==> src/rtl/ec_pkg.sv <==
// Shared types for the XOR-parity erasure decoder: result status, popcount class, FSM states.
package ec_pkg;

  typedef enum logic [1:0] {
    EC_CLEAN         = 2'd0,
    EC_RECOVERED     = 2'd1,
    EC_UNCORRECTABLE = 2'd2,
    EC_PARITY_ERR    = 2'd3
  } ec_status_e;

  typedef enum logic [1:0] {
    POP_ZERO = 2'd0,
    POP_ONE  = 2'd1,
    POP_MANY = 2'd2
  } pop_class_e;

  localparam logic [1:0] IDLE   = 2'd0;
  localparam logic [1:0] ACCUM  = 2'd1;
  localparam logic [1:0] OUTPUT = 2'd2;

endpackage

==> src/rtl/xor_erasure_decoder_if.sv <==
// Packet stream in, decode result out; master drives packets and consumes results.
interface xor_erasure_decoder_if #(
  parameter int unsigned PACKET_LENGTH = 2,
  parameter int unsigned INPUT_NUM     = 12
);
  localparam int unsigned IDX_W = $clog2(INPUT_NUM);

  logic [INPUT_NUM-1:0]     erasure_mask;
  logic                     in_valid;
  logic                     in_ready;
  logic [PACKET_LENGTH-1:0] in_packet;
  logic                     out_valid;
  logic                     out_ready;
  logic [PACKET_LENGTH-1:0] out_packet;
  logic [IDX_W-1:0]         out_index;
  logic [1:0]               out_status;

  modport master (
    output erasure_mask, in_valid, in_packet, out_ready,
    input  in_ready, out_valid, out_packet, out_index, out_status
  );

  modport slave (
    input  erasure_mask, in_valid, in_packet, out_ready,
    output in_ready, out_valid, out_packet, out_index, out_status
  );
endinterface

==> src/rtl/onehot_index_encoder.sv <==
// Classifies a mask as zero / one / many set bits and reports the lowest set-bit index.
module onehot_index_encoder
  import ec_pkg::*;
#(
  parameter int unsigned N     = 12,
  parameter int unsigned IDX_W = $clog2(N)
) (
  input  logic [N-1:0]     mask,
  output pop_class_e       pop_class,
  output logic [IDX_W-1:0] index
);

  always_comb begin
    pop_class = POP_ZERO;
    index     = '0;
    for (int unsigned i = 0; i < N; i++) begin
      if (mask[i]) begin
        if (pop_class == POP_ZERO) begin
          pop_class = POP_ONE;
          index     = IDX_W'(i);
        end else begin
          pop_class = POP_MANY;
        end
      end
    end
  end

endmodule

==> src/rtl/xor_erasure_decoder.sv <==
// Streaming single-erasure XOR-parity decoder: XORs surviving packets of a frame and
// reports the recovered packet, a parity syndrome, or an uncorrectable status.
module xor_erasure_decoder
  import ec_pkg::*;
#(
  parameter int unsigned PACKET_LENGTH = 2,
  parameter int unsigned INPUT_NUM     = 12,
  localparam int unsigned IDX_W        = $clog2(INPUT_NUM)
) (
  input logic                   clk,
  input logic                   rst,
  xor_erasure_decoder_if.slave  bus
);

  logic [1:0]               state_q;
  logic [PACKET_LENGTH-1:0] acc_q;
  logic [PACKET_LENGTH-1:0] acc_next;
  logic [IDX_W-1:0]         cnt_q;
  logic [INPUT_NUM-1:0]     mask_q;
  logic                     out_valid_q;
  logic [PACKET_LENGTH-1:0] out_packet_q;
  logic [IDX_W-1:0]         out_index_q;
  logic [1:0]               out_status_q;

  logic                     accept;
  logic                     last_beat;
  pop_class_e               pop_class;
  logic [IDX_W-1:0]         set_idx;
  ec_status_e               res_status;
  logic [PACKET_LENGTH-1:0] res_packet;
  logic [IDX_W-1:0]         res_index;

  assign bus.in_ready   = (state_q != OUTPUT);
  assign bus.out_valid  = out_valid_q;
  assign bus.out_packet = out_packet_q;
  assign bus.out_index  = out_index_q;
  assign bus.out_status = out_status_q;

  assign accept    = bus.in_valid && bus.in_ready;
  assign last_beat = (state_q == ACCUM) && (cnt_q == IDX_W'(INPUT_NUM - 1));

  // Erased beats are consumed but contribute nothing to the parity sum.
  assign acc_next = mask_q[cnt_q] ? acc_q : (acc_q ^ bus.in_packet);

  onehot_index_encoder #(
    .N     (INPUT_NUM),
    .IDX_W (IDX_W)
  ) u_enc (
    .mask      (mask_q),
    .pop_class (pop_class),
    .index     (set_idx)
  );

  always_comb begin
    res_status = EC_CLEAN;
    res_packet = '0;
    res_index  = '0;
    case (pop_class)
      POP_ZERO: begin
        res_status = (acc_next == '0) ? EC_CLEAN : EC_PARITY_ERR;
        res_packet = acc_next;
      end
      POP_ONE: begin
        res_status = EC_RECOVERED;
        res_packet = acc_next;
        res_index  = set_idx;
      end
      default: res_status = EC_UNCORRECTABLE;
    endcase
  end

  always_ff @(posedge clk) begin
    if (rst) begin
      state_q      <= IDLE;
      acc_q        <= '0;
      cnt_q        <= '0;
      mask_q       <= '0;
      out_valid_q  <= 1'b0;
      out_packet_q <= '0;
      out_index_q  <= '0;
      out_status_q <= '0;
    end else begin
      case (state_q)
        IDLE: begin
          if (accept) begin
            mask_q  <= bus.erasure_mask;
            cnt_q   <= IDX_W'(1);
            acc_q   <= bus.erasure_mask[0] ? '0 : bus.in_packet;
            state_q <= ACCUM;
          end
        end
        ACCUM: begin
          if (accept) begin
            if (last_beat) begin
              state_q      <= OUTPUT;
              cnt_q        <= '0;
              acc_q        <= '0;
              out_valid_q  <= 1'b1;
              out_packet_q <= res_packet;
              out_index_q  <= res_index;
              out_status_q <= res_status;
            end else begin
              acc_q <= acc_next;
              cnt_q <= cnt_q + 1'b1;
            end
          end
        end
        OUTPUT: begin
          if (bus.out_ready) begin
            out_valid_q <= 1'b0;
            state_q     <= IDLE;
          end
        end
        default: state_q <= IDLE;
      endcase
    end
  end

endmodule

==> src/flat_wrapper.sv <==
// flat-port wrapper written by rule: the top's interface ports become plain ports
module xor_erasure_decoder_flat import ec_pkg::*;
#(
  parameter int unsigned PACKET_LENGTH = 2,
  parameter int unsigned INPUT_NUM     = 12,
  localparam int unsigned IDX_W        = $clog2(INPUT_NUM)
)
  (clk, rst, bus_erasure_mask, bus_in_valid, bus_in_packet, bus_out_ready, bus_in_ready, bus_out_valid, bus_out_packet, bus_out_index, bus_out_status);
  xor_erasure_decoder_if #(.PACKET_LENGTH(PACKET_LENGTH), .INPUT_NUM(INPUT_NUM)) bus_i ();
  input logic clk;
  input logic rst;
  input wire logic [$bits(bus_i.erasure_mask)-1:0] bus_erasure_mask;
  input wire logic [$bits(bus_i.in_valid)-1:0] bus_in_valid;
  input wire logic [$bits(bus_i.in_packet)-1:0] bus_in_packet;
  input wire logic [$bits(bus_i.out_ready)-1:0] bus_out_ready;
  output wire logic [$bits(bus_i.in_ready)-1:0] bus_in_ready;
  output wire logic [$bits(bus_i.out_valid)-1:0] bus_out_valid;
  output wire logic [$bits(bus_i.out_packet)-1:0] bus_out_packet;
  output wire logic [$bits(bus_i.out_index)-1:0] bus_out_index;
  output wire logic [$bits(bus_i.out_status)-1:0] bus_out_status;
  assign bus_i.erasure_mask = bus_erasure_mask;
  assign bus_i.in_valid = bus_in_valid;
  assign bus_i.in_packet = bus_in_packet;
  assign bus_i.out_ready = bus_out_ready;
  assign bus_in_ready = bus_i.in_ready;
  assign bus_out_valid = bus_i.out_valid;
  assign bus_out_packet = bus_i.out_packet;
  assign bus_out_index = bus_i.out_index;
  assign bus_out_status = bus_i.out_status;
  xor_erasure_decoder #(.PACKET_LENGTH(PACKET_LENGTH), .INPUT_NUM(INPUT_NUM)) u_core (.clk(clk), .rst(rst), .bus(bus_i));
endmodule
==> config.mk <==
export PLATFORM = ihp-sg13g2
export DESIGN_NAME = xor_erasure_decoder_flat
export DESIGN_NICKNAME = d
export VERILOG_FILES = /design/src/rtl/ec_pkg.sv /design/src/rtl/xor_erasure_decoder_if.sv /design/src/rtl/onehot_index_encoder.sv /design/src/rtl/xor_erasure_decoder.sv /design/src/flat_wrapper.sv
export SDC_FILE = /design/constraint.sdc
export NUM_CORES = 1
export LEC_CHECK = 0
export BUFFER_PORTS_ARGS = -buffer_cell sg13g2_buf_2
export CAP_MARGIN = 5
export CORE_ASPECT_RATIO = 1.1
export CORE_MARGIN = 20
export CORE_UTILIZATION = 50
export DETAILED_ROUTE_END_ITERATION = 16
export PLACE_DENSITY_LB_ADDON = 0.08
export SLEW_MARGIN = 20
export SYNTH_ARGS = -nofsm -noshare
export SYNTH_HDL_FRONTEND = slang
export SYNTH_SLANG_ARGS = --single-unit
==> constraint.sdc <==
create_clock -name clk -period 3.9 [get_ports clk]
set_input_delay 0.78 -clock clk [delete_from_list [all_inputs] [get_ports clk]]
set_output_delay 0.78 -clock clk [all_outputs]
set_load 0.05 [all_outputs]
==> metrics.txt, run 1 <==
run status finished clean; share of post-route cells with drive strength above 1 between 10% and 20%; Placeable Area 7260 µm²; Total GRT Usage between 6 and 7%; max-cap violation count 0; Routed WL per cell roughly 21 µm; Sw Ratio 24.1%; Worst EP required approximately 4 ns; final-stage net count roughly 350; Layout Area Growth over Synthesis 11.9%; top cells by area, synth dfrbpq_1 (37%), nand2_1 (7.5%), a21oi_1 (5.6%), o21ai_1 (4.9%), a221oi_1 (3.8%); IO Pins 28; Max-slew headroom 87.5%; max-fanout violation count 0; Final Core Density between 50% and 60%; Post-CTS Resized 0; Clk Latency, worst-skew pair between 0.2 and 0.25 ns; cell area after synthesis just under 4000 µm²; Avg Vias per Cell slightly below 6; critical path capture point type flop; DRT iter0 DRCs roughly 120; unrepaired setup endpoints after global routing false; final setup TNS 0 ns; post-CTS setup buffer count 0; Num Clock Sinks 29; Tap Cells 0; Final Max Tran Viols 0; final worst-path cycle share 45.8%; Reg clk slew, reported paths ~0.030 ns; post-synth top area share between 30% and 40%; clock share of power a little over a fifth; clk buf depth 2; sequential group share of total power roughly 58%; Final Hold Viols 0; largest net degree at the start of global routing 9; Die Span Y between 100 and 150 µm; Synth area leader dfrbpq_1; design area 4310 µm²; Least-Margin Pin Slew between 0.3 and 0.4 ns; Post-CTS Hold Fix Bufs 0; Combinational Power Share 21.1%; CP Max Fanout 8; IO buf count 27; sequential area share after synthesis a little under two fifths; Final ANT Viol Nets 0; P_sw 184 µW; TritonRoute pass-1 iters 4; synth warn 1; clock skew 0.00648 ns; cells after synthesis between 200 and 300; Die X about 120 µm; peak supply drop approximately 1.1 mV; post-synthesis compound-gate area fraction between 15 and 20%; Critical Path Start Type input port; Antenna Diode Count 0; GP Congestion between 0.4 and 0.5; htree depth 3; first-pass GRT wire length 11700 µm; Crit path arrival time 1.88 ns; XOR/XNOR Fraction of Synth Area under 10%; Max Clk Rate approximately 560 MHz; largest family of logic cells by synthesized area simple AND/OR/NAND/NOR gates; DRC viols 0; Worst Hold Class flop to flop; GR Overflow Total 0; Synth top cells by count nand2_1 (40), dfrbpq_1 (29), a21oi_1 (24); num rows 23; die area ~16000 µm²; Synth Area per Inst around 14 µm²; Root Buffer buf_4; Netlist cell types 36; Pwr Density around 180 nW/µm²; Yosys reg bits 29; DP HPWL 5460 µm; initial antenna violation count 0; mux cell area share after synthesis approximately 3.9%; fin crit period around 1.8 ns; most frequent cell after synthesis nand2_1; vias in the first global route 1974; Worst Setup Path Type input port to flop; Layout fillers approximately 420; Main synth FF type dfrbpq_1; Int Pwr ~580 µW; post-placement cell area 4170 µm²; starting density of the core 53.1%; vias just under 2000; P_leak 197 nW; Routed WL between 6000 and 7000 µm; Final setup violation count 0; simple-gate area share of the yosys netlist a little under a third; TritonCTS clock tree built; clock buffer count from CTS 9
[power groups by stage]
stage | clock network, mW | registers (mW) | logic, mW
3_3_place_gp | 0 | 0.446 | 0.159
3_5_place_dp | 0 | 0.446 | 0.160
5_1_grt | 0.179 | 0.444 | 0.180
4_1_cts | 0.167 | 0.442 | 0.161
2_1_floorplan | 0 | 0.449 | 0.128
6_report | 0.161 | 0.442 | 0.161
[layout by cell type (no fill, tap or decap), drive strengths merged]
| cell type | n |
|---|---|
| buf | 51 |
| nand2 | 40 |
| dfrbpq | 29 |
| tiehi | 29 |
| a21oi | 24 |
| inv | 21 |
| o21ai | 21 |
| nor2 | 18 |
| nand2b | 11 |
| nand3 | 11 |
| a221oi | 10 |
| nand4 | 10 |
| nor2b | 8 |
| a21o | 6 |
| nor3 | 6 |
| nor4 | 5 |
| a22oi | 4 |
| and2 | 4 |
| xor2 | 4 |
| mux2 | 4 |
| or4 | 3 |
| and4 | 3 |
| xnor2 | 3 |
| and3 | 3 |
| mux4 | 2 |
| or3 | 2 |
| nand3b | 2 |
| or2 | 1 |
[flip-flops by register name, summed over array words and instances (netlist names)]
register               cells
u_core.mask_q             12
u_core.bus.out_index       4
u_core.cnt_q               4
u_core.acc_q               2
u_core.bus.out_packet      2
u_core.bus.out_status      2
u_core.state_q             2
u_core.bus.out_valid       1
[metal layers]
| layer | global-route usage (%) | wire (µm) | up-vias |
|---|---|---|---|
| Metal1 | - | - | 1071 |
| Metal2 | 16.7 | 3840 | 879 |
| Metal3 | 9.55 | 2970 | 34 |
| Metal4 | 0.0287 | 128 | 0 |
| Metal5 | 0 | 0 | - |
[final timing paths]
kind,startpoint,endpoint,slack [ns],depth (start not counted)
setup / recovery,bus_in_valid,u_core.bus.out_status[0],2.11,7
hold / removal,u_core.bus.out_index[1],u_core.bus.out_index[1],0.29,2
setup reg to reg,u_core.cnt_q[2],u_core.bus.out_status[0],2.20,7
hold reg to reg,u_core.bus.out_index[1],u_core.bus.out_index[1],0.29,2
[through the flow]
stage                     total power, mW  setup WS, ns  cells  hold slack, ns
after floorplan                     0.577          2.28    296           0.307
after global placement              0.605          1.93    323           0.281
after detailed placement            0.606          1.89    323           0.284
after CTS                           0.769          2.13    335           0.294
after global routing                0.804          2.05    335           0.311
final                               0.764          2.11    335           0.290
[critical path: stages]
cell	delay (ns)
buf_2	0.07
nor2b_1	0.22
and2_1	0.16
nand2_1	0.20
buf_1	0.17
nor4_1	0.17
a221oi_1	0.10
[final cells by class]
cell class	count	area, µm²	area share, %
clock inverter	3	16.3	0.379
inverter	18	98.0	2.27
sequential	29	1420	32.9
timing repair buffer	42	354	8.20
clock buffer	9	131	3.03
multi-input combinational	205	2080	48.3
tie	29	210	4.88
[kinds of logic after synthesis]
kind of cell / count (synthesis)
buffers and inverters: 33
multiplexers: 6
XOR/XNOR: 7
flip-flops: 29
AND/OR/NAND/NOR: 127
other: 1
AO/OA/AOI/OAI: 65
(Power assumes the default switching activity.)
==> inputs of run 2 (changes only) <==
==> constraint.sdc (replaced) <==
create_clock -name clk -period 1.8 [get_ports clk]
set_input_delay 0.36 -clock clk [delete_from_list [all_inputs] [get_ports clk]]
set_output_delay 0.36 -clock clk [all_outputs]
set_load 0.05 [all_outputs]
==> run 2 against run 1 <==
  * Via count fell by 0.60%
  * Critical endpoint unchanged
  * Clock skew is essentially flat
  * Register-to-register slack got worse by 1.9 ns
  * Cell area up 0.67%
==> metrics.txt, run 2 (same netlist as run 1, synthesis figures left out) <==
hold path endpoint u_core.bus.out_packet[1] (was u_core.bus.out_index[1]); hold slack 0.284 ns (was 0.290 ns); IO Pins 28 (unchanged); worst path cell trace buf_1, mux2_1, mux4_1, a221oi_1, and3_1, nand4_1, a221oi_1 (was buf_2, nor2b_1, and2_1, nand2_1, buf_1, nor4_1, a221oi_1); min-delay src u_core.bus.out_packet[1] (was u_core.bus.out_index[1]); DP HPWL 5660 µm (was 5460 µm); max-cap violation count 0 (unchanged); Final setup violation count 0 (unchanged); CP Max Fanout 7 (was 8); Num Clock Sinks 29 (unchanged); Final Max Tran Viols 0 (unchanged); DRT iter0 DRCs 94 (was 123); commonest non-fill, non-tap cell in the layout nand2_1 (unchanged); most used cell, CP a221oi_1; Post-CTS Resized 0 (unchanged); vias in the first global route 2038 (was 1974); Worst EP required 1.88 ns (was 3.99 ns); max-fanout violation count 0 (unchanged); TritonCTS clock tree built (unchanged); post-placement cell area 4190 µm² (was 4170 µm²); final-stage net count 356 (was 352); htree depth 3 (unchanged); Routed WL per cell 20.9 µm (was 20.7 µm); total power 1.67 mW (was 764 µW); initial antenna violation count 0 (unchanged); peak supply drop 6.19 mV (was 1.08 mV); design area 4340 µm² (was 4310 µm²); clk buf depth 2 (unchanged); WHS Path Cells 2 (unchanged); commonest non-fill, non-tap cells in the layout nand2_1 (40), dfrbpq_1 (29), tiehi (29) (unchanged); largest net degree at the start of global routing 9 (unchanged); final setup margin 0.265 ns (was 2.11 ns); DRC viols 0 (unchanged); share of post-route cells with drive strength above 1 12.1% (was 12.2%); Crit path arrival time 1.61 ns (was 1.88 ns); Layout Area Growth over Synthesis 12.7% (was 11.9%); Die X 124 µm (unchanged); IO buf count 27 (unchanged); unrepaired setup endpoints after global routing false (unchanged); Max-slew headroom 86.7% (was 87.5%); GR Overflow Total 0 (unchanged); Reg clk slew, reported paths 0.04 ns (was 0.03 ns); Critical Path Start Type flop (was input port); first-pass GRT wire length 11900 µm (was 11700 µm); starting density of the core 53.1% (unchanged); P_leak 195 nW (was 197 nW); Antenna Diode Count 0 (unchanged); slowest cell on the critical path mux4_1 (was nor2b_1); die area 16300 µm² (unchanged); reg-to-reg slack, setup 0.26 ns (was 2.20 ns); Largest register FFs 12 (unchanged); Post-CTS Hold Fix Bufs 0 (unchanged); Tap Cells 0 (unchanged); Total GRT Usage 6.32% (was 6.33%); Worst Setup Path Type flop to flop (was input port to flop); Clk Latency, worst-skew pair 0.22 ns (was 0.23 ns); Largest Register u_core.mask_q (unchanged); GP Congestion 0.487 (was 0.489); Max Clk Rate about 650 MHz; Final ANT Viol Nets 0 (unchanged); placed instance count 327 (was 323); Avg Vias per Cell 5.82 (was 5.92); non-filler cells, final 339 (was 335); Crit Reg-Reg Startpoint u_core.mask_q[4] (was u_core.cnt_q[2]); final worst-path cycle share 85.3%; TritonRoute pass-1 iters 4 (unchanged); Placeable Area 7260 µm² (unchanged); Final Hold Viols 0 (unchanged); Routed WL 7100 µm (was 6940 µm); post-CTS setup buffer count 0 (unchanged); r2r endpoint u_core.bus.out_status[0] (unchanged); clock skew 0.00611 ns (was 0.00648 ns); num rows 23 (unchanged); Worst Hold Class flop to flop (unchanged); Least-Margin Pin Slew 0.332 ns (was 0.313 ns); Root Buffer buf_4 (unchanged); Die Span Y 132 µm (unchanged); run status finished clean (unchanged); pre-CTS WS 0.280 ns (was 1.89 ns); final setup TNS 0 ns (unchanged); CP peak stage delay 0.24 ns (was 0.22 ns); fin crit period ~1.5 ns; R2R cell count 7 (unchanged); Final Core Density 59.8% (was 59.4%); Pwr Density 384 nW/µm² (was 177 nW/µm²); vias 1972 (was 1984); clock buffer count from CTS 9 (unchanged); critical path capture point type flop (unchanged)
==> run 2: report_power, final <==
part	internal (mW)	switching (mW)
logic	0.146	0.207
registers	0.926	0.0330
clock network	0.187	0.167
==> run 2: worst max-delay path by stage <==
stage | start | to | cells after the start
final | u_core.mask_q[4] | u_core.bus.out_status[0] | 7
after global routing | u_core.mask_q[4] | u_core.bus.out_index[2] | 7
after CTS | u_core.mask_q[4] | u_core.bus.out_status[0] | 7
after detailed placement | u_core.mask_q[4] | u_core.bus.out_status[0] | 7
after global placement | u_core.mask_q[4] | u_core.bus.out_status[0] | 7
after floorplan | u_core.cnt_q[2] | u_core.bus.out_status[0] | 7
==> run 2: layout make-up <==
class / count / area (µm²)
fill: 426 / 2920
multi-input combinational: 205 / 2080
sequential: 29 / 1420
timing repair buffer: 46 / 383
tie: 29 / 210
clock buffer: 9 / 131
inverter: 18 / 98.0
clock inverter: 3 / 16.3
==> run 2: layer usage <==
metal / vias up / wire length, µm / global-route usage [%]
Metal2: 844 / 3810 / 16.4
Metal1: 1082 / - / -
Metal5: - / 0 / 0
Metal4: 0 / 249 / 0.201
Metal3: 46 / 3040 / 9.64
==> run 2: critical path: cells and delay by family, from the launching register on <==
kind                   cells  cell delay (ns)
buffers and inverters      1             0.17
AO/OA/AOI/OAI              2             0.33
AND/OR/NAND/NOR            2             0.28
flip-flops                 1             0.23
multiplexers               2             0.39
==> inputs of run 3 (changes only) <==
--- a/config.mk
+++ b/config.mk
@@ -5,11 +5,12 @@
 export SDC_FILE = /design/constraint.sdc
 export NUM_CORES = 1
 export LEC_CHECK = 0
+export ABC_CLOCK_PERIOD_IN_PS = 1800
 export BUFFER_PORTS_ARGS = -buffer_cell sg13g2_buf_2
 export CAP_MARGIN = 5
 export CORE_ASPECT_RATIO = 1.1
 export CORE_MARGIN = 20
-export CORE_UTILIZATION = 50
+export CORE_UTILIZATION = 35
 export DETAILED_ROUTE_END_ITERATION = 16
 export PLACE_DENSITY_LB_ADDON = 0.08
 export SLEW_MARGIN = 20
==> run 3 against run 2 <==
  * Sequential cell count unchanged
  * Global-route usage down 1.1 points
  * First-iteration DRC count decreased by 8.5%
  * Cell area rose by 0.21%
  * Sequential share of layout area is 0.068 points lower
  * Maximum frequency grew 2.9%
  * Worst setup slack improved by 0.044 ns
  * Cell count is 0.29% lower
  * Worst hold slack improved by 0.0031 ns
  * Non-clock buffer count fell by 1
  * Clock skew up 0.0011 ns
  * Critical endpoint unchanged
  * Largest cell class unchanged
  * Largest power group unchanged
==> metrics.txt, run 3 (same netlist as run 1, synthesis figures left out) <==
run status finished clean (unchanged); Sw Ratio 24.3% (was 24.4%); max-cap violation count 0 (unchanged); clk buf depth 2 (unchanged); clock share of power 21.0% (was 21.3%); IO Pins 28 (unchanged); fin crit period 1.49 ns (was 1.54 ns); first-pass GRT wire length 12200 µm (was 11900 µm); DRC viols 0 (unchanged); GR Overflow Total 0 (unchanged); Die Span Y 150 µm (was 132 µm); Tap Cells 0 (unchanged); TritonRoute pass-1 iters 4 (unchanged); Reg clk slew, reported paths 0.04 ns (about the same); Pwr Density 383 nW/µm² (was 384 nW/µm²); vias 1970 (was 1972); Final Hold Viols 0 (unchanged); CP peak stage delay 0.25 ns (was 0.24 ns); Clk Latency, worst-skew pair 0.22 ns (about the same); critical path capture point type flop (unchanged); final setup TNS 0 ns (unchanged); Root Buffer buf_4 (unchanged); Largest delay share family, worst path multiplexers (unchanged); peak supply drop 2.81 mV (was 6.19 mV); Num Clock Sinks 29 (unchanged); Post-CTS Resized 0 (unchanged); pre-CTS WS 0.330 ns (was 0.280 ns); starting density of the core 36.5% (was 53.1%); Metal3 Routed Length 3200 µm (was 3040 µm); DRT iter0 DRCs 86 (was 94); Max Clk Rate 670 MHz (was 651 MHz); Least-Margin Pin Slew 0.348 ns (was 0.332 ns); Total GRT Usage 5.19% (was 6.32%); htree depth 3 (unchanged); Final setup violation count 0 (unchanged); clock skew 0.00722 ns (was 0.00611 ns); unrepaired setup endpoints after global routing false (unchanged); die area 21000 µm² (was 16300 µm²); share of post-route cells with drive strength above 1 12.4% (was 12.1%); P_sw 405 µW (was 407 µW); worst path cell trace buf_8, mux2_1, mux4_1, a221oi_1, and3_1, nand4_1, a221oi_1 (was buf_1, mux2_1, mux4_1, a221oi_1, and3_1, nand4_1, a221oi_1); largest net degree at the start of global routing 9 (unchanged); Worst Setup Path Type flop to flop (unchanged); Max-slew headroom 86.1% (was 86.7%); CP Max Fanout 7 (unchanged); Layout Area Growth over Synthesis 12.9% (was 12.7%); DP HPWL 6050 µm (was 5660 µm); Final Max Tran Viols 0 (unchanged); Final ANT Viol Nets 0 (unchanged); post-CTS setup buffer count 0 (unchanged); Worst EP required 1.88 ns (about the same); Post-CTS Hold Fix Bufs 0 (unchanged); vias in the first global route 2055 (was 2038); max-fanout violation count 0 (unchanged); Largest register FFs 12 (unchanged); Largest Register u_core.mask_q (unchanged); slowest cell on the critical path dfrbpq_1 (was mux4_1); most used cell, CP a221oi_1 (unchanged); IO buf count 27 (unchanged); Critical Path Start Type flop (unchanged); Antenna Diode Count 0 (unchanged); initial antenna violation count 0 (unchanged); wl on Metal2 4130 µm (was 3810 µm); final setup margin 0.308 ns (was 0.265 ns); clock buffer count from CTS 9 (unchanged); TritonCTS clock tree built (unchanged); num rows 28 (was 23); Avg Vias per Cell 5.83 (was 5.82); total power 1.67 mW (about the same); Routed WL per cell 22.2 µm (was 20.9 µm); Die X 140 µm (was 124 µm); Worst Hold Class flop to flop (unchanged); final-stage net count 355 (was 356); Placeable Area 10600 µm² (was 7260 µm²); commonest non-fill, non-tap cell in the layout nand2_1 (unchanged); CP bufs+invs 1 (unchanged); final worst-path cycle share 82.9% (was 85.3%); P_leak 400 nW (was 195 nW); Metal4 routed WL 162 µm (was 249 µm); Combinational Power Share 21.4% (was 21.2%); Int Pwr 1.26 mW (about the same); GP Congestion 0.471 (was 0.487); sequential group share of total power 57.7% (was 57.5%); placed instance count 326 (was 327); non-filler cells, final 338 (was 339); Crit path arrival time 1.57 ns (was 1.61 ns); Routed WL 7490 µm (was 7100 µm); commonest non-fill, non-tap cells in the layout nand2_1 (40), dfrbpq_1 (29), tiehi (29) (unchanged)
## run 3: cell types whose count changed in the layout (fill, tap and decap cells not counted)
cell and delta:
buf_1 -2, buf_8 +1
## run 3: metal layers
| layer | track usage (%) | share of wire, % |
|---|---|---|
| Metal2 | 13.5 | 55 |
| Metal4 | 0 | 2.2 |
| Metal5 | 0 | 0 |
| Metal3 | 8.00 | 43 |
## run 3: final timing paths
check	start	end	slack, ns	cells after the start
max	u_core.mask_q[5]	u_core.bus.out_status[0]	0.31	7
min	u_core.bus.out_index[1]	u_core.bus.out_index[1]	0.29	2
max reg2reg	u_core.mask_q[5]	u_core.bus.out_status[0]	0.31	7
min reg2reg	u_core.bus.out_index[1]	u_core.bus.out_index[1]	0.29	2
## run 3: cell type report
type / count / area (µm²)
inverters: 18 / 98.0
fillers: 690 / 6220
clock buffers: 9 / 131
flip-flops and latches: 29 / 1420
tie cells: 29 / 210
multi-input cells: 205 / 2080
repair buffers: 45 / 392
clock inverters: 3 / 16.3
## run 3: power by group through the flow
| stage | Combinational, mW | Sequential (mW) | Clock (mW) |
|---|---|---|---|
| after floorplan | 0.277 | 0.972 | 0 |
| after global placement | 0.357 | 0.969 | 0 |
| after detailed placement | 0.357 | 0.970 | 0 |
| after CTS | 0.357 | 0.960 | 0.369 |
| after global routing | 0.396 | 0.965 | 0.396 |
| final | 0.356 | 0.961 | 0.350 |
## run 3: worst min-delay path, cell delays in order (launching register included)
cell and delay [ns]:
dfrbpq_1 0.18, nand3_1 0.04, o21ai_1 0.04
## run 3: metrics by stage
stage,hold WS (ns),instance area (µm²),utilization (%)
6_report,0.287,4350,41.2
5_1_grt,0.282,4350,41.2
4_1_cts,0.289,4350,41.2
3_5_place_dp,0.279,4200,39.8
3_3_place_gp,0.280,4200,39.8
2_1_floorplan,0.307,4060,-
